### src/rtl/mem_arb_pkg.sv
// Shared types for the IF/LS memory arbiter: owner tags, memory request bundle, width defaults.
// Combinational helpers only; no latency, no backpressure. Build option ARB_RR_EN lives in mem_arb_grant.
package mem_arb_pkg;

  localparam int ADDR_WIDTH_DFLT = 32;
  localparam int DATA_WIDTH_DFLT = 32;
  localparam int BE_WIDTH_DFLT   = DATA_WIDTH_DFLT / 8;

  typedef enum logic [1:0] {
    OWNER_NONE = 2'd0,
    OWNER_IF   = 2'd1,
    OWNER_LS   = 2'd2
  } owner_e;

  typedef struct packed {
    logic                       we;
    logic [BE_WIDTH_DFLT-1:0]   be;
    logic [ADDR_WIDTH_DFLT-1:0] addr;
    logic [DATA_WIDTH_DFLT-1:0] wdata;
  } mem_req_t;

  function automatic logic [ADDR_WIDTH_DFLT-1:0] word_addr(
    input logic [ADDR_WIDTH_DFLT-1:0] byte_addr
  );
    return {2'b00, byte_addr[ADDR_WIDTH_DFLT-1:2]};
  endfunction

endpackage

### src/rtl/mem_arb_grant.sv
// Grant decision between fetch (IF) and load/store (LS); LS priority with IF starvation guard, or round-robin with ARB_RR_EN.
// Grants are combinational from valids and state (0 cycles); a requester that is not granted simply holds valid.
module mem_arb_grant
  import mem_arb_pkg::*;
#(
  parameter int STARVE_LIMIT = 4
) (
  input  logic clk,
  input  logic arst_n,
  input  logic if_req_valid,
  input  logic if_flush,
  input  logic ls_req_valid,
  output logic if_gnt,
  output logic ls_gnt
);

  logic if_ok;
  assign if_ok = if_req_valid && !if_flush;

`ifdef ARB_RR_EN

  owner_e last_win_q, last_win_d;

  // Only genuine conflicts move the last-winner flop; uncontested grants leave it alone.
  always_comb begin
    if_gnt     = if_ok && (!ls_req_valid || (last_win_q == OWNER_LS));
    ls_gnt     = ls_req_valid && !if_gnt;
    last_win_d = last_win_q;
    if (if_ok && ls_req_valid) begin
      last_win_d = if_gnt ? OWNER_IF : OWNER_LS;
    end
  end

  always_ff @(posedge clk or negedge arst_n) begin
    if (!arst_n) begin
      last_win_q <= OWNER_IF;
    end else begin
      last_win_q <= last_win_d;
    end
  end

`else

  localparam logic [3:0] LIMIT = 4'(STARVE_LIMIT);

  logic [3:0] starve_cnt_q, starve_cnt_d;
  logic       starved;

  // Counter saturates at the limit; a flush cycle neither counts nor lets IF win.
  always_comb begin
    starved      = (starve_cnt_q >= LIMIT);
    if_gnt       = if_ok && (!ls_req_valid || starved);
    ls_gnt       = ls_req_valid && !if_gnt;
    starve_cnt_d = starve_cnt_q;
    if (!if_req_valid || if_gnt) begin
      starve_cnt_d = 4'd0;
    end else if (!if_flush && !starved) begin
      starve_cnt_d = starve_cnt_q + 4'd1;
    end
  end

  always_ff @(posedge clk or negedge arst_n) begin
    if (!arst_n) begin
      starve_cnt_q <= 4'd0;
    end else begin
      starve_cnt_q <= starve_cnt_d;
    end
  end

`endif

endmodule

### src/rtl/mem_arbiter.sv
// Shares one synchronous single-port memory between IF and LS; grant policy set by ARB_RR_EN (see mem_arb_grant).
// Grant issues to memory the same cycle, response one cycle later routed by owner; losers hold valid (ready low).
module mem_arbiter
  import mem_arb_pkg::*;
#(
  parameter int ADDR_WIDTH   = ADDR_WIDTH_DFLT,
  parameter int DATA_WIDTH   = DATA_WIDTH_DFLT,
  parameter int STARVE_LIMIT = 4
) (
  input  logic                    clk,
  input  logic                    arst_n,
  input  logic                    if_req_valid,
  output logic                    if_req_ready,
  input  logic [ADDR_WIDTH-1:0]   if_req_addr,
  input  logic                    if_flush,
  output logic                    if_rsp_valid,
  output logic [DATA_WIDTH-1:0]   if_rsp_data,
  input  logic                    ls_req_valid,
  output logic                    ls_req_ready,
  input  logic                    ls_req_we,
  input  logic [DATA_WIDTH/8-1:0] ls_req_be,
  input  logic [ADDR_WIDTH-1:0]   ls_req_addr,
  input  logic [DATA_WIDTH-1:0]   ls_req_wdata,
  output logic                    ls_rsp_valid,
  output logic [DATA_WIDTH-1:0]   ls_rsp_data,
  output logic                    mem_req,
  output logic                    mem_we,
  output logic [DATA_WIDTH/8-1:0] mem_be,
  output logic [ADDR_WIDTH-1:0]   mem_addr,
  output logic [DATA_WIDTH-1:0]   mem_wdata,
  input  logic [DATA_WIDTH-1:0]   mem_rdata
);

  logic     if_gnt, ls_gnt;
  mem_req_t req;
  owner_e   owner_q, owner_d;
  logic     store_q, store_d;

  mem_arb_grant #(
    .STARVE_LIMIT (STARVE_LIMIT)
  ) u_grant (
    .clk          (clk),
    .arst_n       (arst_n),
    .if_req_valid (if_req_valid),
    .if_flush     (if_flush),
    .ls_req_valid (ls_req_valid),
    .if_gnt       (if_gnt),
    .ls_gnt       (ls_gnt)
  );

  assign if_req_ready = if_gnt;
  assign ls_req_ready = ls_gnt;

  // The request bundle is sized by the package width defaults.
  always_comb begin
    req = '0;
    if (ls_gnt) begin
      req.we    = ls_req_we;
      req.be    = ls_req_we ? ls_req_be : '1;
      req.addr  = word_addr(ls_req_addr);
      req.wdata = ls_req_we ? ls_req_wdata : '0;
    end else if (if_gnt) begin
      req.be    = '1;
      req.addr  = word_addr(if_req_addr);
    end
  end

  assign mem_req   = if_gnt || ls_gnt;
  assign mem_we    = req.we;
  assign mem_be    = req.be;
  assign mem_addr  = req.addr;
  assign mem_wdata = req.wdata;

  always_comb begin
    owner_d = OWNER_NONE;
    if (ls_gnt) begin
      owner_d = OWNER_LS;
    end else if (if_gnt) begin
      owner_d = OWNER_IF;
    end
    store_d = ls_gnt && ls_req_we;
  end

  always_ff @(posedge clk or negedge arst_n) begin
    if (!arst_n) begin
      owner_q <= OWNER_NONE;
      store_q <= 1'b0;
    end else begin
      owner_q <= owner_d;
      store_q <= store_d;
    end
  end

  // A flush in the response cycle squashes a stale fetch; LS is never affected.
  assign if_rsp_valid = (owner_q == OWNER_IF) && !if_flush;
  assign if_rsp_data  = if_rsp_valid ? mem_rdata : '0;
  assign ls_rsp_valid = (owner_q == OWNER_LS);
  assign ls_rsp_data  = (ls_rsp_valid && !store_q) ? mem_rdata : '0;

endmodule

### config.mk
export PLATFORM = asap7
export DESIGN_NAME = mem_arbiter
export DESIGN_NICKNAME = d
export VERILOG_FILES = /design/src/rtl/mem_arb_pkg.sv /design/src/rtl/mem_arb_grant.sv /design/src/rtl/mem_arbiter.sv
export SDC_FILE = /design/constraint.sdc
export NUM_CORES = 1
export LEC_CHECK = 0
export BUFFER_PORTS_ARGS = -buffer_cell BUFx2_ASAP7_75t_R
export CORE_MARGIN = 1
export CORE_UTILIZATION = 35
export CORNER = TC
export CTS_CLUSTER_DIAMETER = 5
export CTS_CLUSTER_SIZE = 12
export DETAILED_ROUTE_END_ITERATION = 12
export PLACE_DENSITY = 0.86
export SYNTH_ARGS = -nofsm -noshare
export SYNTH_HDL_FRONTEND = slang
export SYNTH_HIERARCHICAL = 1
export SYNTH_MINIMUM_KEEP_SIZE = 0
export SYNTH_SLANG_ARGS = --single-unit
### constraint.sdc
# times in ps, capacitances in fF
create_clock -name clk -period 338 [get_ports clk]
set_input_delay 50.7 -clock clk [delete_from_list [all_inputs] [get_ports clk]]
set_output_delay 50.7 -clock clk [all_outputs]
set_load 2 [all_outputs]
### asap7_excerpts/config.mk
# Some lines of asap7/config.mk
# The design's config.mk overrides what is set with ?=.
export DONT_USE_CELLS          = *x1p*_ASAP7* *xp*_ASAP7*
export DONT_USE_CELLS          += SDF* ICG*
export IO_PLACER_H             ?= M4
export IO_PLACER_V             ?= M5
export PLACE_DENSITY ?= 0.60
export MIN_ROUTING_LAYER       ?= M2
export MIN_CLK_ROUTING_LAYER   ?= M4
export MAX_ROUTING_LAYER       ?= M7
### asap7_excerpts/tech.lef
# Some lines of asap7/lef/asap7_tech_1x_201209.lef
LAYER M2
  TYPE ROUTING ;
  DIRECTION HORIZONTAL ;
  WIDTH 0.018 ;
  PITCH 0.045 0.036 ;
END M2
LAYER M3
  TYPE ROUTING ;
  DIRECTION VERTICAL ;
  PITCH 0.036 ;
  WIDTH 0.018 ;
END M3
LAYER M4
  TYPE ROUTING ;
  DIRECTION HORIZONTAL ;
  PITCH 0.048 ;
  WIDTH 0.024 ;
END M4
LAYER M5
  TYPE ROUTING ;
  DIRECTION VERTICAL ;
  PITCH 0.048 ;
  WIDTH 0.024 ;
END M5
LAYER M6
  TYPE ROUTING ;
  DIRECTION HORIZONTAL ;
  PITCH 0.064 ;
  WIDTH 0.032 ;
END M6
LAYER M7
  TYPE ROUTING ;
  DIRECTION VERTICAL ;
  PITCH 0.064 ;
  WIDTH 0.032 ;
  TYPE ROUTING ;
  DIRECTION VERTICAL ;
END M7
# Some lines of asap7/lef/asap7sc7p5t_28_R_1x_220121a.lef
SITE asap7sc7p5t
  CLASS CORE ;
  SIZE 0.054 BY 0.270 ;
END asap7sc7p5t
### asap7_excerpts/setRC.tcl
# Some lines of asap7/setRC.tcl
# kohm/um and fF/um, for estimates until the routed wires are extracted.
set_layer_rc -layer M2 -resistance 4.62311E-02 -capacitance 1.84542E-01
set_layer_rc -layer M3 -resistance 3.63251E-02 -capacitance 1.53955E-01
set_layer_rc -layer M4 -resistance 2.03083E-02 -capacitance 1.89434E-01
set_layer_rc -layer M5 -resistance 1.93005E-02 -capacitance 1.71593E-01
set_layer_rc -layer M6 -resistance 1.18619E-02 -capacitance 1.76146E-01
set_layer_rc -layer M7 -resistance 1.25311E-02 -capacitance 1.47030E-01
set_wire_rc -signal -resistance 3.23151E-02 -capacitance 1.73323E-01
set_wire_rc -clock -resistance 5.13971E-02 -capacitance 1.44549E-01
### asap7_excerpts/cells.lib
/* An excerpt, not the whole library; the values are those that the flow read. Cells: for some kinds
   of gate, the type with the most instances after synthesis. Some cells of the worst setup path
   after synthesis are included. Delay tables are given for some arcs of that path. Where several
   tables fit an arc's edges, the slowest sets its delay; tables that set no delay on this path are
   left out. Further tables are examples, with their first few index points only. All files have the
   units and conditions of the first. Other cells, attributes and tables are omitted. */
/* asap7/lib/NLDM/asap7sc7p5t_AO_RVT_TT_nldm_211120.lib.gz */
library (asap7sc7p5t_AO_RVT_TT_nldm_211120) {
  delay_model : table_lookup;
  capacitive_load_unit (1,ff);
  leakage_power_unit : "1pW";
  time_unit : "1ps";
  voltage_unit : "1V";
  nom_temperature : 25;
  nom_voltage : 0.7;
  operating_conditions (PVT_0P7V_25C) {
    process : 1;
    temperature : 25;
    voltage : 0.7;
  }
  lu_table_template (delay_template_7x7_x1) {
    variable_1 : input_net_transition;
    variable_2 : total_output_net_capacitance;
  }
  power_lut_template (power_template_7x7_x1) {
    variable_1 : input_transition_time;
    variable_2 : total_output_net_capacitance;
  }
  cell (AO21x2_ASAP7_75t_R) {
    area : 0.10206;
    leakage_power () {
      value : 173.034;
    }
    pin (Y) {
      direction : output;
      function : "(A1 * A2) + (B)";
      timing () {
        related_pin : "B";
        timing_sense : positive_unate;
        timing_type : combinational;
        when : "(!A1 * A2)";
        cell_fall (delay_template_7x7_x1) {
          index_1 ("5, 10, 20, 40, 80, 160, 320");
          index_2 ("1.44, 2.88, 5.76, 11.52, 23.04, 46.08, 92.16");
          values ( \
            "25.3696, 28.8538, 34.6081, 44.69, 63.7281, 101.22, 175.987", \
            "26.6295, 30.1124, 35.8648, 45.9498, 64.9904, 102.484, 177.252", \
            "29.1894, 32.6963, 38.4512, 48.5355, 67.5817, 105.079, 179.854", \
            "34.1224, 37.5864, 43.2999, 53.4148, 72.4574, 109.941, 184.702", \
            "41.351, 45.0152, 50.9748, 61.3728, 80.532, 118.021, 192.775", \
            "52.1815, 56.1485, 62.4255, 72.9773, 92.2579, 129.884, 204.626", \
            "67.6085, 72.0037, 78.7969, 89.6165, 109.178, 146.751, 221.601" \
          );
        }
      }
      internal_power () {
        related_pin : "B";
        when : "(!A1 * !A2)";
        rise_power (power_template_7x7_x1) {
          index_1 ("5, 10, 20");
          index_2 ("1.44, 2.88");
          values ( \
            "0.168997, 0.17741", \
            "0.165393, 0.173412", \
            "0.15943, 0.164866" \
          );
        }
      }
    }
    pin (A1) {
      direction : input;
      capacitance : 0.556339;
    }
    pin (A2) {
      direction : input;
      capacitance : 0.5718;
    }
    pin (B) {
      direction : input;
      capacitance : 0.572446;
    }
  }
}
/* asap7/lib/NLDM/asap7sc7p5t_INVBUF_RVT_TT_nldm_220122.lib.gz */
library (asap7sc7p5t_INVBUF_RVT_TT_nldm_211120) {
  cell (BUFx2_ASAP7_75t_R) {
    area : 0.0729;
    leakage_power () {
      value : 136.426;
    }
    pin (Y) {
      direction : output;
      function : "A";
    }
    pin (A) {
      direction : input;
      capacitance : 0.534279;
    }
  }
  cell (INVx1_ASAP7_75t_R) {
    area : 0.04374;
    leakage_power () {
      value : 51.1588;
    }
    pin (Y) {
      direction : output;
      function : "!A";
    }
    pin (A) {
      direction : input;
      capacitance : 0.619928;
    }
  }
}
/* asap7/lib/NLDM/asap7sc7p5t_SEQ_RVT_TT_nldm_220123.lib */
library (asap7sc7p5t_SEQ_RVT_TT_nldm_220123) {
  cell (DFFASRHQNx1_ASAP7_75t_R) {
    area : 0.37908;
    leakage_power () {
      value : 288.555;
    }
    pin (QN) {
      direction : output;
      function : "IQN";
    }
    pin (CLK) {
      direction : input;
      capacitance : 0.462899;
    }
    pin (D) {
      direction : input;
      capacitance : 0.561679;
    }
    pin (RESETN) {
      direction : input;
      capacitance : 0.73979;
    }
    pin (SETN) {
      direction : input;
      capacitance : 1.07945;
    }
    ff (IQN,IQNN) {
      clear : "!SETN";
      clocked_on : "CLK";
      next_state : "!D";
      preset : "!RESETN";
    }
  }
}
/* asap7/lib/NLDM/asap7sc7p5t_SIMPLE_RVT_TT_nldm_211120.lib.gz */
library (asap7sc7p5t_SIMPLE_RVT_TT_nldm_211120) {
  lu_table_template (delay_template_7x7_x1) {
    variable_1 : input_net_transition;
    variable_2 : total_output_net_capacitance;
  }
  power_lut_template (power_template_7x7_x1) {
    variable_1 : input_transition_time;
    variable_2 : total_output_net_capacitance;
  }
  cell (AND2x2_ASAP7_75t_R) {
    area : 0.08748;
    leakage_power () {
      value : 149.786;
    }
    pin (Y) {
      direction : output;
      function : "(A * B)";
      timing () {
        related_pin : "B";
        timing_sense : positive_unate;
        timing_type : combinational;
        cell_fall (delay_template_7x7_x1) {
          index_1 ("5, 10, 20, 40, 80, 160, 320");
          index_2 ("1.44, 2.88, 5.76, 11.52, 23.04, 46.08, 92.16");
          values ( \
            "19.0076, 22.1021, 27.4, 37.0981, 55.9564, 93.4625, 168.359", \
            "20.6979, 23.8095, 29.1045, 38.8141, 57.6798, 95.1968, 170.106", \
            "24.3725, 27.4639, 32.7735, 42.4365, 61.305, 98.8263, 173.737", \
            "30.8326, 34.0313, 39.3245, 49.0644, 67.8802, 105.382, 180.273", \
            "39.9316, 43.3393, 48.9381, 58.8166, 77.7734, 115.191, 190.062", \
            "52.7046, 56.5145, 62.5248, 72.6568, 91.5942, 129.17, 203.843", \
            "70.514, 74.9035, 81.5415, 92.181, 111.274, 148.692, 223.792" \
          );
        }
      }
      internal_power () {
        related_pin : "B";
        rise_power (power_template_7x7_x1) {
          index_1 ("5, 10");
          index_2 ("1.44, 2.88");
          values ( \
            "0.175097, 0.183024", \
            "0.171715, 0.179555" \
          );
        }
      }
    }
    pin (A) {
      direction : input;
      capacitance : 0.483326;
    }
    pin (B) {
      direction : input;
      capacitance : 0.526322;
    }
  }
}
# --- Use of the excerpt's cells after synthesis ---
synth_cells_by_type:
  columns: ["cell", "count", "total_area_um2"]
  rows:
  - ["AND2x2", 65, 5.686]
  - ["AO21x2", 28, 2.858]
  - ["BUFx2", 18, 1.312]
  - ["DFFASRHQNx1", 7, 2.654]
  - ["INVx1", 5, 0.219]
  - ["types not in the excerpt (20)", 141, 15.134]
  - ["total", 264, 27.862]

# --- Cell delays on the worst setup path before layout ---
# Ideal clock, no wire load.
synth_launch:
  path_type: "reg2out"
  launch_clock_arrival_ps: 0.0
synth_path_arcs:
  columns: ["cell", "arc", "edge_in_out", "in_slew_ps", "fanout", "output_load_fF", "cell_delay_ps"]
  rows:
  - ["DFFASRHQNx1", "CLK->QN", "rise->fall", 0.0, 2, 1.65, 57.8]
  - ["AND3x1", "B->Y", "fall->fall", 29.3, 2, 1.51, 25.1]
  - ["OR3x1", "C->Y", "fall->fall", 13.6, 2, 1.15, 32.0]
  - ["AND2x2", "B->Y", "fall->fall", 14.9, 4, 5.41, 30.2]
  - ["BUFx12f", "A->Y", "fall->fall", 22.8, 10, 12.09, 25.0]
  - ["BUFx12f", "A->Y", "fall->fall", 12.8, 10, 6.32, 19.3]
  - ["AND2x2", "A->Y", "fall->fall", 8.9, 1, 0.57, 19.4]
  - ["AO21x2", "B->Y", "fall->fall", 7.2, 1, 2.00, 27.3]
synth_capture:
  arrival_time_ps: 236.1
  required_time_ps: 287.3
  setup_slack_ps: 51.2

==> impl_results.md <==
* Layout overhead on the synthesized area at 76.77%
* Maximum Capacitance Violations at 0
* Residual overflow from global routing at 0
* Root Driver: BUFx2_ASAP7_75t_R
* Fraction of synthesis flops using an asynchronous set or reset pin at 1.000
* Drt drc at 0
* Diode insertion count for antenna repair at 0
* First-pass GRT wire length at 1813 um
* Top cell type's share of synthesized area at 0.2177
* Hold Vio Cnt, Final at 0
* Routed M2 length at 357 um
* Setup TNS after final layout at 0 ps
* Area taken by flip-flops and latches at 2.654 um2
* Cell with the most instances after synthesis: AND2x2_ASAP7_75t_R
* Worst Path Buf+Inv at 2
* Arrival time at the worst endpoint at around 280 ps
* Setup-failing EPs final at 0
* Synth Flop Type: DFFASRHQNx1_ASAP7_75t_R
* Clock Path Buffers at 2
* Worst skew pair latency at 37 ps
* Pre-Repair DR Iteration Count at 4
* Standby leakage power at 0.05255 uW
* Number of levels in the clock H-tree at 1
* Synthesized area per cell at 0.1055 um2
* Max frequency at 2.994 GHz
* Register area share after synthesis at 0.09524
* Critical Path Slowest Stage Cell: DFFASRHQNx1_ASAP7_75t_R
* Worst-path clk slew at 14 ps
* Routed wire length per instance at 2.096 um
* Hpwl dp at 972.3 um
* Global router's overall resource usage at 0.1145
* Peak supply drop at approximately 0.00096 V
* Number of vias per cell at 6.455
* Worst endpoint required time at 287 ps
* Run status: finished clean
* Final critical-path required period at 334.0 ps
* Startpoint types: flip-flop
* Post-synth cell types at 25
* IO Count at 276
* Layout cell share with drive strength beyond 1 at 0.8516
* Clk sink count at 7
* Stage delay of the slowest cell on the critical path at around 63 ps
* Placed cell area at 46.45 um2
* Synthesized cell area at 27.86 um2
* Final GP Congestion at between 0.6 and 0.7
* Util after Layout at 0.6437
* Yosys warning count at 33
* DRC marker count from the first detailed-route iteration at roughly 110
* Final max-slew violation count at 0
* Top Family by Delay on Critical Path: simple AND/OR/NAND/NOR gates
* Area of the multi-input gates at roughly 21 um2
* Top post-synthesis cells by count: 65 x AND2x2_ASAP7_75t_R, 52 x AND4x2_ASAP7_75t_R, 34 x AND3x1_ASAP7_75t_R
* Initial core utilization at 0.3641
* Die extent in x at between 10 and 15 um
* Num rows at 32
* Areal power density over the cells at around 3600 mW/mm2
* Total Routed Length at between 1000 and 1500 um
* Largest fanout of any net on the critical path at 13
* Crit Path Category: reg -> out
* Number of buffers created by CTS at 3
* TritonCTS clock tree: done
* Setup WS post-layout at 4.023 ps
* Worst Clk Skew at 1.777 ps
* Post-Place Worst Slack at approximately 23 ps
* Die Footprint at 119.3 um2
* Count of vias placed by the detailed router at 3,763
* Die Ht at 10.92 um
* Post-synthesis cell type with the largest combined area: AND4x2_ASAP7_75t_R
* Maximum number of pins on one net before global-route repair at 34
* Total of buffers placed on input and output ports at 269
* M3 Wirelength at 532 um
* Fin nets at 658
* Routed length on M4 at 242 um
* Tcrit/Tclk final at 0.9881
* Filler Cells Inserted at between 300 and 400
* Critical Path, Cell by Cell: AND3x1, OR3x1, AND2x4, BUFx6f, AND2x2, AO21x2, BUFx3
* Residual antenna-violating net count after detailed routing at 0
* Top cells by area in the synthesized netlist: AND4x2_ASAP7_75t_R 22%, AND2x2_ASAP7_75t_R 20%, AND3x1_ASAP7_75t_R 11%
* Vias in the first global route at 3,645
* Actual transition at the worst max-transition pin at ~110 ps
* Hold Slack at 7.860 ps
* Mapped Cells at between 200 and 300
* Core box area at between 70 and 80 um2
* RSZ-0062 raised after global routing: true
* Hold crit path type: in -> async
* Max-slew headroom at 0.6441
* Crit path capture type: primary output
* Number of storage elements in the synthesis netlist at 7
* Final standard cell area without fillers at 49.25 um2
report_power, final:
part	total, uW	leakage (uW)	internal, uW	switching (uW)
Sequential	18.2	0.00107	17.1	1.04
Clock	20.3	0.000273	11.9	8.41
Combinational	141	0.0512	78.8	62.2
Total	180	0.0525	108	71.7
layout make-up:
| cell class | instances | area share |
|---|---|---|
| Clock buffer | 4 | 0.005921 |
| Inverter | 8 | 0.009177 |
| Multi-Input combinational cell | 208 | 0.4221 |
| Sequential cell | 7 | 0.05388 |
| Tap cell | 64 | 0.03789 |
| Tie cell | 9 | 0.007993 |
| Timing Repair Buffer | 283 | 0.4630 |
logic make-up (layout without fill, tap and decap cells):
family,count (synthesis),after routing,share of synthesized area
buf+inv,46,295,0.1591
xor+xnor,2,2,0.01256
simple gates,169,169,0.5934
other cells,3,9,0.004710
compound gates,37,37,0.1350
flops,7,7,0.09524
placed cells by master, fill, tap and decap left out:
master and instances:
AND2x2_ASAP7_75t_R 64, AOI21x1_ASAP7_75t_R 1, INVx4_ASAP7_75t_R 2, OR3x1_ASAP7_75t_R 1, BUFx4f_ASAP7_75t_R 2, INVx2_ASAP7_75t_R 1, NAND2x2_ASAP7_75t_R 1, BUFx2_ASAP7_75t_R 238
OR2x6_ASAP7_75t_R 1, XNOR2x1_ASAP7_75t_R 2, INVx1_ASAP7_75t_R 5, BUFx12f_ASAP7_75t_R 2, BUFx3_ASAP7_75t_R 27, DFFASRHQNx1_ASAP7_75t_R 7, TIEHIx1_ASAP7_75t_R 7, AO21x2_ASAP7_75t_R 28
AND4x2_ASAP7_75t_R 52, TIELOx1_ASAP7_75t_R 2, AND2x4_ASAP7_75t_R 1, OR2x2_ASAP7_75t_R 1, AO21x1_ASAP7_75t_R 3, NOR2x1_ASAP7_75t_R 2, AND4x1_ASAP7_75t_R 12, OAI21x1_ASAP7_75t_R 1
BUFx6f_ASAP7_75t_R 18, AND3x1_ASAP7_75t_R 34, OA21x2_ASAP7_75t_R 4
state kept, by name, summed over array words and instances (netlist names):
name and cells:
owner_q 2, store_q 1, u_grant/starve_cnt_q 4
final timing paths:
| check | startpoint | end | slack, ps | depth (start not counted) |
|---|---|---|---|---|
| max in group asynchronous | arst_n | u_grant/starve_cnt_q[2]$_DFFE_PN0P_ | 317 | 1 |
| hold reg to reg | u_grant/starve_cnt_q[3]$_DFFE_PN0P_ | u_grant/starve_cnt_q[3]$_DFFE_PN0P_ | 73 | 2 |
| hold / removal | arst_n | store_q$_DFF_PN0_ | 8 | 1 |
| setup / recovery | u_grant/starve_cnt_q[2]$_DFFE_PN0P_ | mem_addr[25] | 4 | 7 |
| setup reg to reg | u_grant/starve_cnt_q[2]$_DFFE_PN0P_ | owner_q[0]$_DFF_PN0_ | 110 | 5 |
| min in group clk | if_req_valid | u_grant/starve_cnt_q[2]$_DFFE_PN0P_ | 41 | 3 |
per-layer routing:
| metal | vias to the layer above | GRT usage | share of wire |
|---|---|---|---|
| M6 | 0 | 0 | 0 |
| M4 | 120 | 0.09006 | 0.20 |
| M7 | - | 0 | 0 |
| M1 | 1440 | - | - |
| M2 | 1795 | 0.2104 | 0.29 |
| M5 | 0 | 0.05107 | 0.074 |
| M3 | 408 | 0.2143 | 0.44 |
stage by stage:
stage,std cells,total power [uW]
floorplan,270,97.96
global placement,572,144.4
detailed placement,572,145.7
CTS,582,172.8
global route,583,185.9
finish,583,179.5
timing repair:
item,4_1_cts,5_1_grt
setup endpoints to repair,36,60
setup buffers,4,1
hold buffers,0,0
pin swaps,3,2
gates resized for setup,28,33
endpoints found under the hold margin,0,0
cloned,2,0
No activity file was read; power rests on OpenSTA's default activity.
